--- src/rtl/pipe_stage_skid_if.sv ---
// Valid/ready stream carrying {pc, data} between adjacent pipeline stages.
//  master: drives valid, pc, data; samples ready
//  slave : samples valid, pc, data; drives ready
interface pipe_stage_skid_if #(
   parameter int unsigned PC_W   = 8,
   parameter int unsigned DATA_W = 32
);
   logic              valid;
   logic              ready;
   logic [PC_W-1:0]   pc;
   logic [DATA_W-1:0] data;

   modport master (output valid, output pc, output data, input ready);
   modport slave  (input valid, input pc, input data, output ready);
endinterface

--- src/rtl/pipe_stage_skid.sv ---
// Pipeline stage register with a 2-entry skid buffer, branch-squash flush
// and a saturating stall counter.
//  clk, reset   : clock, synchronous active-high reset
//  flush        : squash all held entries; an entry offered this cycle is dropped
//  up (slave)   : upstream stream; up.ready = stage not FULL (registered)
//  dn (master)  : downstream stream; dn.pc = 0 and dn.data = NOP_VALUE when invalid
//  occupancy    : entries held (0..2)
//  stall_count  : cycles with dn.valid & !dn.ready, saturating
module pipe_stage_skid #(
   parameter int unsigned         DATA_W    = 32,
   parameter int unsigned         PC_W      = 8,
   parameter logic [DATA_W-1:0]   NOP_VALUE = '0,
   parameter int unsigned         CNT_W     = 16
) (
   input  logic                    clk,
   input  logic                    reset,
   input  logic                    flush,
   pipe_stage_skid_if.slave        up,
   pipe_stage_skid_if.master       dn,
   output logic [1:0]              occupancy,
   output logic [CNT_W-1:0]        stall_count
);

   localparam logic [CNT_W-1:0] CNT_MAX = {CNT_W{1'b1}};

   typedef enum logic [1:0] {
      ST_EMPTY = 2'd0,
      ST_ONE   = 2'd1,
      ST_FULL  = 2'd2
   } state_e;

   state_e            state_q, state_d;
   logic [PC_W-1:0]   main_pc_q, main_pc_d;
   logic [DATA_W-1:0] main_data_q, main_data_d;
   logic [PC_W-1:0]   skid_pc_q, skid_pc_d;
   logic [DATA_W-1:0] skid_data_q, skid_data_d;
   logic              out_valid_q, out_valid_d;
   logic              in_ready_q, in_ready_d;
   logic [CNT_W-1:0]  stall_q, stall_d;
   logic              accept;
   logic              pop;

   // Next-state, datapath and counter update
   always_comb begin
      state_d     = state_q;
      main_pc_d   = main_pc_q;
      main_data_d = main_data_q;
      skid_pc_d   = skid_pc_q;
      skid_data_d = skid_data_q;
      stall_d     = stall_q;
      accept      = up.valid & in_ready_q;
      pop         = out_valid_q & dn.ready;

      case (state_q)
         ST_EMPTY: begin
            if (accept) begin
               main_pc_d   = up.pc;
               main_data_d = up.data;
               state_d     = ST_ONE;
            end
         end
         ST_ONE: begin
            if (accept && pop) begin
               main_pc_d   = up.pc;
               main_data_d = up.data;
            end else if (accept) begin
               skid_pc_d   = up.pc;
               skid_data_d = up.data;
               state_d     = ST_FULL;
            end else if (pop) begin
               state_d = ST_EMPTY;
            end
         end
         ST_FULL: begin
            if (pop) begin
               main_pc_d   = skid_pc_q;
               main_data_d = skid_data_q;
               state_d     = ST_ONE;
            end
         end
         default: state_d = ST_EMPTY;
      endcase

      // Squash wins over any transfer; an accepted entry is simply not stored
      if (flush) state_d = ST_EMPTY;

      // Park the head at the idle pattern so dn.* stay fully registered
      if (state_d == ST_EMPTY) begin
         main_pc_d   = '0;
         main_data_d = NOP_VALUE;
      end

      out_valid_d = (state_d != ST_EMPTY);
      in_ready_d  = (state_d != ST_FULL);

      if (out_valid_q && !dn.ready && (stall_q != CNT_MAX))
         stall_d = stall_q + CNT_W'(1);
   end

   // State and datapath registers
   always_ff @(posedge clk) begin
      if (reset) begin
         state_q     <= ST_EMPTY;
         main_pc_q   <= '0;
         main_data_q <= NOP_VALUE;
         skid_pc_q   <= '0;
         skid_data_q <= '0;
         out_valid_q <= 1'b0;
         in_ready_q  <= 1'b1;
         stall_q     <= '0;
      end else begin
         state_q     <= state_d;
         main_pc_q   <= main_pc_d;
         main_data_q <= main_data_d;
         skid_pc_q   <= skid_pc_d;
         skid_data_q <= skid_data_d;
         out_valid_q <= out_valid_d;
         in_ready_q  <= in_ready_d;
         stall_q     <= stall_d;
      end
   end

   assign up.ready    = in_ready_q;
   assign dn.valid    = out_valid_q;
   assign dn.pc       = main_pc_q;
   assign dn.data     = main_data_q;
   assign occupancy   = state_q;
   assign stall_count = stall_q;

endmodule
--- src/flat_wrapper.sv ---
// flat-port wrapper written by rule: the top's interface ports become plain ports
module pipe_stage_skid_flat 
#(
   parameter int unsigned         DATA_W    = 32,
   parameter int unsigned         PC_W      = 8,
   parameter logic [DATA_W-1:0]   NOP_VALUE = '0,
   parameter int unsigned         CNT_W     = 16
)
  (clk, reset, flush, occupancy, stall_count, up_valid, up_pc, up_data, up_ready, dn_valid, dn_pc, dn_data, dn_ready);
  pipe_stage_skid_if #(.PC_W(PC_W), .DATA_W(DATA_W)) up_i ();
  pipe_stage_skid_if #(.PC_W(PC_W), .DATA_W(DATA_W)) dn_i ();
  input  logic clk;
  input  logic reset;
  input  logic flush;
  output logic [1:0] occupancy;
  output logic [CNT_W-1:0] stall_count;
  input wire logic [$bits(up_i.valid)-1:0] up_valid;
  input wire logic [$bits(up_i.pc)-1:0] up_pc;
  input wire logic [$bits(up_i.data)-1:0] up_data;
  output wire logic [$bits(up_i.ready)-1:0] up_ready;
  output wire logic [$bits(dn_i.valid)-1:0] dn_valid;
  output wire logic [$bits(dn_i.pc)-1:0] dn_pc;
  output wire logic [$bits(dn_i.data)-1:0] dn_data;
  input wire logic [$bits(dn_i.ready)-1:0] dn_ready;
  assign up_i.valid = up_valid;
  assign up_i.pc = up_pc;
  assign up_i.data = up_data;
  assign up_ready = up_i.ready;
  assign dn_valid = dn_i.valid;
  assign dn_pc = dn_i.pc;
  assign dn_data = dn_i.data;
  assign dn_i.ready = dn_ready;
  pipe_stage_skid #(.DATA_W(DATA_W), .PC_W(PC_W), .NOP_VALUE(NOP_VALUE), .CNT_W(CNT_W)) u_core (.clk(clk), .reset(reset), .flush(flush), .up(up_i), .dn(dn_i), .occupancy(occupancy), .stall_count(stall_count));
endmodule
--- config.mk ---
export PLATFORM = ihp-sg13g2
export DESIGN_NAME = pipe_stage_skid_flat
export DESIGN_NICKNAME = d
export VERILOG_FILES = /design/src/rtl/pipe_stage_skid_if.sv /design/src/rtl/pipe_stage_skid.sv /design/src/flat_wrapper.sv
export SDC_FILE = /design/constraint.sdc
export NUM_CORES = 1
export LEC_CHECK = 0
export ABC_AREA = 1
export BUFFER_PORTS_ARGS = -buffer_cell sg13g2_buf_2
export CAP_MARGIN = 5
export CORE_MARGIN = 35
export CORE_UTILIZATION = 49
export DETAILED_ROUTE_END_ITERATION = 10
export GPL_ROUTABILITY_DRIVEN = 0
export PLACE_DENSITY = 0.73
export SLEW_MARGIN = 25
export SYNTH_ARGS = -nofsm -noshare
export SYNTH_HDL_FRONTEND = slang
export SYNTH_SLANG_ARGS = --single-unit
--- constraint.sdc ---
create_clock -name clk -period 4.5 [get_ports clk]
set_input_delay 0.45 -clock clk [delete_from_list [all_inputs] [get_ports clk]]
set_output_delay 0.45 -clock clk [all_outputs]
set_load 0.01 [all_outputs]
==> flow_summary.ini, run 1 <==
[drt]
drtPass1Iterations = 4
dr_total_vias = 4194
viasPerCell = 5.071
drc_errors = 0
finalWirelength_mm = 18.15
wire_per_inst_um = 21.95
ant_nets = 0
drtIter0Drc = 238

[sta]
fin_skew_ns = 0.004776
whs_ns = 0.2946
tns_ns = 0
timing.fmax_mhz = 475.6
drv_fanout = 1
max_slew_margin = 0.8325
setup_ws_ns = 2.398
worst_pin_slew_ns = 0.4200
slew_viol_final = 0
finalCritPeriodShare = 0.4672
finalHoldViolCount = 0
finalCriticalPeriod_ns = 2.102
setup_viol = 0
rsz0062_at_grt = false

[layout]
antennaDiodeCount = 0
nFillCells = 954
drive_gt1_frac = 0.1620
nets = 862
design_area_um2 = 11080
area_growth_pct = 23.80
fin_util = 0.6208

[setup_path]
timing.critical_path.from = u_core.stall_count[0]$_SDFFE_PP0P_
crit_end = u_core.stall_count[6]$_SDFFE_PP0P_
required_ns = 4.71
crit_type = flip-flop to flip-flop
arrival_ns = 2.31
reg2reg_to = u_core.stall_count[6]$_SDFFE_PP0P_
critPathCaptureType = flip-flop
timing.critical_path.fanout_max = 8
rr_worst_depth = 12
r2r_slack_ns = 2.40
start_kind = flip-flop
reg2reg_from = u_core.stall_count[0]$_SDFFE_PP0P_

[grt]
grt-ovfl-total = 0
grt_use_total = 0.05760
grt_max_degree = 17
grt_pass1_vias = 4252
grt_pass1_wl_mm = 27.76
antenna_found_initial = 0

[placed_design]
placed_area_um2 = 10620
place_ws_ns = 2.245
io_buffers = 104
hpwl_mm = 14.94

[floorplan]
boundaryPins = 105
rows = 35
dieArea_um2 = 42080
core_area_um2 = 17840
dieHeight_um = 205.1
initial_core_util = 0.5015
die_w_um = 205.1
nWellTaps = 0

[logic_synthesis]
syn_area_um2 = 8949
netlist_instances = 583
yosysSeqAreaShare = 0.5474
yosys_warnings = 1
yosysTopAreaCell = dfrbpq_1
netlist_top_cells_count = 100 x dfrbpq_1, 88 x a21oi_1, 83 x o21ai_1
synth_seq_cells = 100
avgSynthCellArea_um2 = 15.35
yosysMostFrequentCell = dfrbpq_1
synthFlopType = dfrbpq_1
synth_top_area_share = 0.5474
synth_top_cells_by_area = dfrbpq_1 55%, a21oi_1 8.9%, o21ai_1 8.4%
synth_cell_types = 23

[cts]
htree_levels = 4
cts-hold-fix-buffers = 0
root_buffer = buf_4
clock_latency_ns = 0.34
clock_sinks = 100
cts_tree = done
cts_made_buffers = 17
cts_buffer_depth = 2
postCtsSetupBuffers = 0
post_cts_resized = 0
path_clk_slew_ns = 0.04

[power_and_ir_drop]
power_density_nw_per_um2 = 169.2
ir_drop_mv = 6.374
power.leakage_nw = 474.2

[hold_path]
hp-class = flip-flop to flip-flop
hp-start = u_core.skid_data_q[14]$_SDFFE_PP0P_

[run]
maxCapViolations = 0

[outcome]
status = finished with violations
violations = fanout limit
[state kept, by name (all words and copies together), names as in the netlist]
| name | count |
|---|---|
| u_core.occupancy | 2 |
| u_core.dn.pc | 8 |
| u_core.skid_data_q | 32 |
| u_core.dn.data | 32 |
| u_core.skid_pc_q | 8 |
| u_core.up.ready | 1 |
| u_core.dn.valid | 1 |
| u_core.stall_count | 16 |
[worst min-delay path by stage]
stage,slack [ns],cells after the start,to
3_3_place_gp,0.28,2,u_core.skid_data_q[4]$_SDFFE_PP0P_
3_5_place_dp,0.29,2,u_core.skid_pc_q[6]$_SDFFE_PP0P_
2_1_floorplan,0.27,2,u_core.skid_pc_q[6]$_SDFFE_PP0P_
4_1_cts,0.30,2,u_core.skid_data_q[4]$_SDFFE_PP0P_
6_report,0.29,2,u_core.skid_data_q[14]$_SDFFE_PP0P_
5_1_grt,0.29,2,u_core.stall_count[12]$_SDFFE_PP0P_
[per-layer routing]
layer	global-route usage	vias to the layer above	wire [um]
Metal2	0.1423	1803	10010
Metal4	0	0	172
Metal1	-	2339	-
Metal3	0.09302	52	7973
Metal5	0	-	0
[layout make-up]
cell class | instances | area, um^2 | share of cell area
flip-flops and latches | 100 | 4899 | 0.4422
multi-input cells | 383 | 3349 | 0.3023
repair buffers | 158 | 1335 | 0.1205
tie cells | 100 | 725.8 | 0.06551
clock buffers | 17 | 391.9 | 0.03538
inverters | 57 | 312.1 | 0.02817
clock inverters | 12 | 65.32 | 0.005896
[cells in the final DEF (no fill, tap or decap)]
| cell | count |
|---|---|
| nand3_1 | 14 |
| nor3_2 | 3 |
| o21ai_1 | 83 |
| and3_1 | 1 |
| nand2b_1 | 4 |
| nor2b_1 | 47 |
| buf_8 | 16 |
| nor3_1 | 3 |
| inv_1 | 68 |
| xnor2_1 | 7 |
| and2_1 | 1 |
| buf_2 | 104 |
| nand2_2 | 5 |
| nand4_1 | 1 |
| buf_4 | 1 |
| dfrbpq_1 | 100 |
| a21oi_1 | 88 |
| a21oi_2 | 4 |
| buf_1 | 54 |
| nand2_1 | 65 |
| nor2_1 | 57 |
| inv_2 | 1 |
| tiehi | 100 |
[where the power goes]
group | internal, mW | total, mW | switching, mW
Clock | 0.276 | 0.501 | 0.224
Combinational | 0.0488 | 0.130 | 0.0812
Sequential | 1.24 | 1.24 | 0.00724
Total | 1.56 | 1.87 | 0.313
[critical path: stages (launching register included)]
cell	delay, ns
dfrbpq_1	0.24
nand2_2	0.09
nor3_2	0.15
nand4_1	0.29
nor3_2	0.19
nand3_1	0.20
nor3_2	0.14
nand3_1	0.14
buf_1	0.18
buf_1	0.17
nand3_1	0.07
nand2_1	0.05
nor2b_1	0.06
[kinds of logic (layout without fill, tap and decap cells)]
kind of cell,Yosys count,in the layout,share of synthesized area
AOI/OAI and AO/OA,175,175,0.1798
xor gates and xnor gates,7,7,0.01135
buffers and inverters,99,244,0.07745
DFF,100,100,0.5474
other,1,100,0.0008110
and+or+nand+nor,201,201,0.1831
[stage by stage]
| stage | instances | total power [mW] |
|---|---|---|
| floorplan | 682 | 1.338 |
| global placement | 798 | 1.381 |
| detailed placement | 798 | 1.386 |
| CTS | 827 | 1.888 |
| global route | 827 | 1.937 |
| finish | 827 | 1.875 |
Note: power is estimated with default switching activity, not from simulation.
==> run 2, diff against run 1 <==
- clock period: 4.5 -> 1.96 ns (I/O delays scaled with it)
==> run 2 against run 1 <==
Net effect:
- the flow still finishes with violations (fanout limit)
- combinational power increased by 130%
- hold slack got worse by 0.23 ns
- first-iteration DRC count decreased by 24%
- register-to-register slack got worse by 2.2 ns
- global-route usage increased by 0.13 points
- worst setup slack got worse by 2.2 ns
- sequential power increased by 130%
- maximum frequency increased by 19%
- cell count increased by 1.2%
==> flow_summary.ini, run 2 (synthesized netlist as in run 1, its figures left out) <==
[grt]
grt_max_degree = 17
grt_use_total = 0.05895
grt_pass1_vias = 4365
antenna_found_initial = 0
grt-ovfl-total = 0
grt_pass1_wl_mm = 28.60

[cts]
cts_tree = done
htree_levels = 4
cts_buffer_depth = 2
path_clk_slew_ns = 0.04
clock_latency_ns = 0.34
cts-hold-fix-buffers = 0
root_buffer = buf_4
clock_sinks = 100
cts_made_buffers = 17

[floorplan]
rows = 35
die_w_um = 205.1
nWellTaps = 0
dieHeight_um = 205.1
initial_core_util = 0.5015
dieArea_um2 = 42080
boundaryPins = 105
core_area_um2 = 17840

[setup_path]
cpMaxStageDelayCell = dfrbpq_1
reg2reg_from = u_core.stall_count[0]$_SDFFE_PP0P_
critPathCaptureType = flip-flop
reg2reg_to = u_core.stall_count[0]$_SDFFE_PP0P_
crit_end = u_core.stall_count[0]$_SDFFE_PP0P_
timing.critical_path.from = u_core.stall_count[0]$_SDFFE_PP0P_
required_ns = 2.18
crit_path_max_incr_delay_ns = 0.24
timing.critical_path.fanout_max = 8
arrival_ns = 1.98
crit_chain = nand2_2 -> nor3_2 -> nand4_1 -> nor3_2 -> nand3_1 -> nor3_2 -> nand3_1 -> buf_2 -> buf_2 -> nand3_1 -> nand2_1 -> nor2_1
start_kind = flip-flop
r2r_slack_ns = 0.20
crit_type = flip-flop to flip-flop
rr_worst_depth = 12

[drt]
drtPass1Iterations = 4
routed-wl-metal3_mm = 8.096
ant_nets = 0
drtIter0Drc = 180
wire_per_inst_um = 21.96
dr_total_vias = 4267
wl_metal4_um = 257
drc_errors = 0
finalWirelength_mm = 18.38
viasPerCell = 5.098
drt-metal2-wl_mm = 10.02

[sta]
setup_viol = 0
slew_viol_final = 0
max_slew_margin = 0.8297
timing.fmax_mhz = 568.3
tns_ns = 0
finalCritPeriodShare = 0.8978
finalCriticalPeriod_ns = 1.760
fin_skew_ns = 0.004719
drv_fanout = 1
finalHoldViolCount = 0
whs_ns = 0.06096
worst_pin_slew_ns = 0.4270

[layout]
drive_gt1_frac = 0.1661
final_common_cell = buf_2
nets = 872
seqCellArea_um2 = 4899
antennaDiodeCount = 0
nFillCells = 948
layout_common_cells = 109 x buf_2, 100 x dfrbpq_1, 100 x tiehi
area_growth_pct = 24.72
multi_input_area_um2 = 3349
finalNonFillerCells = 837

[placed_design]
io_buffers = 104
hpwl_mm = 14.87
dp.cells = 804

[outcome]
violations = fanout limit
status = finished with violations

[power_and_ir_drop]
power.leakage_nw = 470.0
total_power_mw = 4.313
ir_drop_mv = 5.437
power_density_nw_per_um2 = 386.4

[hold_path]
hp-class = input pin to flip-flop
hold_path_depth = 2

[run]
maxCapViolations = 0
[run 2: changes by cell type in the layout (fill, tap and decap cells not counted)]
cell,previous run,this run
buf_1,54,59
buf_2,104,109
[run 2: power by group]
part | switching [mW] | total (mW) | internal, mW
logic | 0.185 | 0.300 | 0.114
registers | 0.0165 | 2.85 | 2.84
clock network | 0.523 | 1.16 | 0.635
[run 2: how the worst min path moves through the flow]
stage | startpoint | end
floorplan | u_core.skid_pc_q[6]$_SDFFE_PP0P_ | u_core.skid_pc_q[6]$_SDFFE_PP0P_
CTS | reset | u_core.stall_count[12]$_SDFFE_PP0P_
global route | reset | u_core.stall_count[12]$_SDFFE_PP0P_
detailed placement | u_core.skid_pc_q[7]$_SDFFE_PP0P_ | u_core.skid_pc_q[7]$_SDFFE_PP0P_
finish | reset | u_core.stall_count[12]$_SDFFE_PP0P_
global placement | u_core.skid_data_q[9]$_SDFFE_PP0P_ | u_core.skid_data_q[9]$_SDFFE_PP0P_
[run 2: metal layers]
metal	share of wire	track usage
Metal5	0	0
Metal3	0.44	0.09539
Metal4	0.014	0
Metal2	0.55	0.1454
[run 2: cell type report]
class | count | share of cell area
clock inverters | 12 | 0.005853
tie cells | 100 | 0.06503
inverters | 57 | 0.02796
clock buffers | 17 | 0.03512
multi-input cells | 383 | 0.3001
flip-flops and latches | 100 | 0.4390
repair buffers | 168 | 0.1270
[run 2: stage by stage]
step	setup WS (ns)	util	cell area, um^2
floorplan	0.3233	-	9667
global placement	0.2347	0.5979	10670
detailed placement	0.1025	0.5979	10670
CTS	0.05172	0.6235	11130
global route	-0.001273	0.6254	11160
finish	0.2004	0.6254	11160
[run 2: critical path, delay by kind of cell (launching register included)]
family | cells | cell delay (ns)
buf+inv | 2 | 0.28
flops | 1 | 0.24
simple gates | 10 | 1.10
[run 2: timing repair]
item                                    in CTS  in global routing
endpoints found under the setup margin       0                  9
resized for setup                            0                  3
hold endpoints to repair                     0                  0
setup buffers                                0                  4
==> run 3, diff against run 2 <==
- MAX_ROUTING_LAYER: not set -> Metal4
==> run 3 against run 2 <==
Net effect:
- the flow still finishes with violations (fanout limit)
- sequential share of layout area unchanged
- power hardly changed
- global-route usage increased by 2.3 points
- cell area unchanged
- sequential power about the same
- sequential cell count stayed put
- critical path type unchanged
- critical endpoint unchanged
- highest routed layer unchanged
==> flow_summary.ini, run 3 (synthesized netlist as in run 1, its figures left out) <==
[setup_path]
critPathCaptureType = flip-flop
crit_type = flip-flop to flip-flop
arrival_ns = 1.98
required_ns = 2.18
crit_chain = nand2_2 -> nor3_2 -> nand4_1 -> nor3_2 -> nand3_1 -> nor3_2 -> nand3_1 -> buf_2 -> buf_2 -> nand3_1 -> nand2_1 -> nor2_1
crit_path_max_incr_delay_ns = 0.24
cpMaxStageDelayCell = dfrbpq_1
timing.critical_path.fanout_max = 8
start_kind = flip-flop

[grt]
grt-ovfl-total = 0
grt_pass1_wl_mm = 28.74
metal3_usage = 0.09522
antenna_found_initial = 0
grt_most_used_layer = Metal2
gr-usage-metal4 = 0
grt_pass1_vias = 4406
grt_max_degree = 17
globalRoutemetal2Util = 0.1463
grt_use_total = 0.08168

[floorplan]
nWellTaps = 0
dieHeight_um = 205.1
core_area_um2 = 17840
rows = 35
die_w_um = 205.1
boundaryPins = 105
initial_core_util = 0.5015
dieArea_um2 = 42080

[sta]
setup_viol = 0
finalCritPeriodShare = 0.8955
finalHoldViolCount = 0
drv_fanout = 1
finalCriticalPeriod_ns = 1.755
slew_viol_final = 0
fin_skew_ns = 0.004969
max_slew_margin = 0.8338
timing.fmax_mhz = 569.7
worst_pin_slew_ns = 0.4167

[drt]
drtPass1Iterations = 4
viasPerCell = 5.098
drtIter0Drc = 187
drc_errors = 0
ant_nets = 0
finalWirelength_mm = 18.38
wire_per_inst_um = 21.96
dr_total_vias = 4267

[cts]
root_buffer = buf_4
cts_made_buffers = 17
clock_latency_ns = 0.34
htree_levels = 4
clock_sinks = 100
cts_tree = done
path_clk_slew_ns = 0.04
cts_buffer_depth = 2

[layout]
area_growth_pct = 24.72
design_area_um2 = 11160
nets = 872
drive_gt1_frac = 0.1661
antennaDiodeCount = 0
nFillCells = 948
layout_common_cells = 109 x buf_2, 100 x dfrbpq_1, 100 x tiehi
final_common_cell = buf_2

[hold_path]
hp-class = input pin to flip-flop

[placed_design]
hpwl_mm = 14.87
io_buffers = 104
placed_area_um2 = 10670

[outcome]
violations = fanout limit
status = finished with violations

[power_and_ir_drop]
ir_drop_mv = 5.435
power_density_nw_per_um2 = 386.6
power.leakage_nw = 470.0
total_power_mw = 4.314

[run]
maxCapViolations = 0
==> run 3: cell counts in the layout (fill, tap and decap cells not counted) <==
Identical to the previous run, type by type.
==> run 3: per-stage QoR <==
step | hold slack (ns) | utilization | worst slack [ns] | TNS, ns | cells
2_1_floorplan | 0.2704 | - | 0.3233 | 0 | 682
3_3_place_gp | 0.2813 | 0.5979 | 0.2347 | 0 | 804
4_1_cts | 0.04337 | 0.6235 | 0.05172 | 0 | 833
3_5_place_dp | 0.2840 | 0.5979 | 0.1025 | 0 | 804
6_report | 0.05556 | 0.6254 | 0.2048 | 0 | 837
5_1_grt | 0.03751 | 0.6254 | -0.001310 | -0.001310 | 837
==> run 3: cell type report <==
type,instances,area [um^2],area share
Inverter,57,312.1,0.02796
Sequential cell,100,4899,0.4390
Tie cell,100,725.8,0.06503
Timing Repair Buffer,168,1417,0.1270
Clock buffer,17,391.9,0.03512
Clock inverter,12,65.32,0.005853
Multi-Input combinational cell,383,3349,0.3001
==> run 3: power breakdown <==
group | total [mW] | switching [mW] | internal, mW
Clock | 1.16 | 0.525 | 0.635
Combinational | 0.299 | 0.185 | 0.114
Sequential | 2.85 | 0.0164 | 2.84
==> run 3: per-layer routing <==
layer | up-vias | routed length, um
Metal5 | - | 0
Metal4 | 0 | 304
Metal3 | 52 | 8135
Metal2 | 1854 | 9938
Metal1 | 2361 | -
==> run 3: path summary, 6_finish.rpt <==
check | startpoint | endpoint | slack (ns) | cells after the start
min reg2reg | u_core.skid_pc_q[7]$_SDFFE_PP0P_ | u_core.skid_pc_q[7]$_SDFFE_PP0P_ | 0.29 | 2
max reg2reg | u_core.stall_count[0]$_SDFFE_PP0P_ | u_core.stall_count[0]$_SDFFE_PP0P_ | 0.20 | 12
max | u_core.stall_count[0]$_SDFFE_PP0P_ | u_core.stall_count[0]$_SDFFE_PP0P_ | 0.20 | 12
min | reset | u_core.stall_count[12]$_SDFFE_PP0P_ | 0.06 | 2
==> run 3: worst max-delay path, delay by kind of cell (launching register included) <==
family        cells  cell delay (ns)
flops             1             0.24
simple gates     10             1.11
buf+inv           2             0.28
==> run 3: repair_timing <==
item	in CTS	in global routing
setup buffers	0	4
resized for setup	0	3
setup endpoints to repair	0	9
hold buffers	0	0
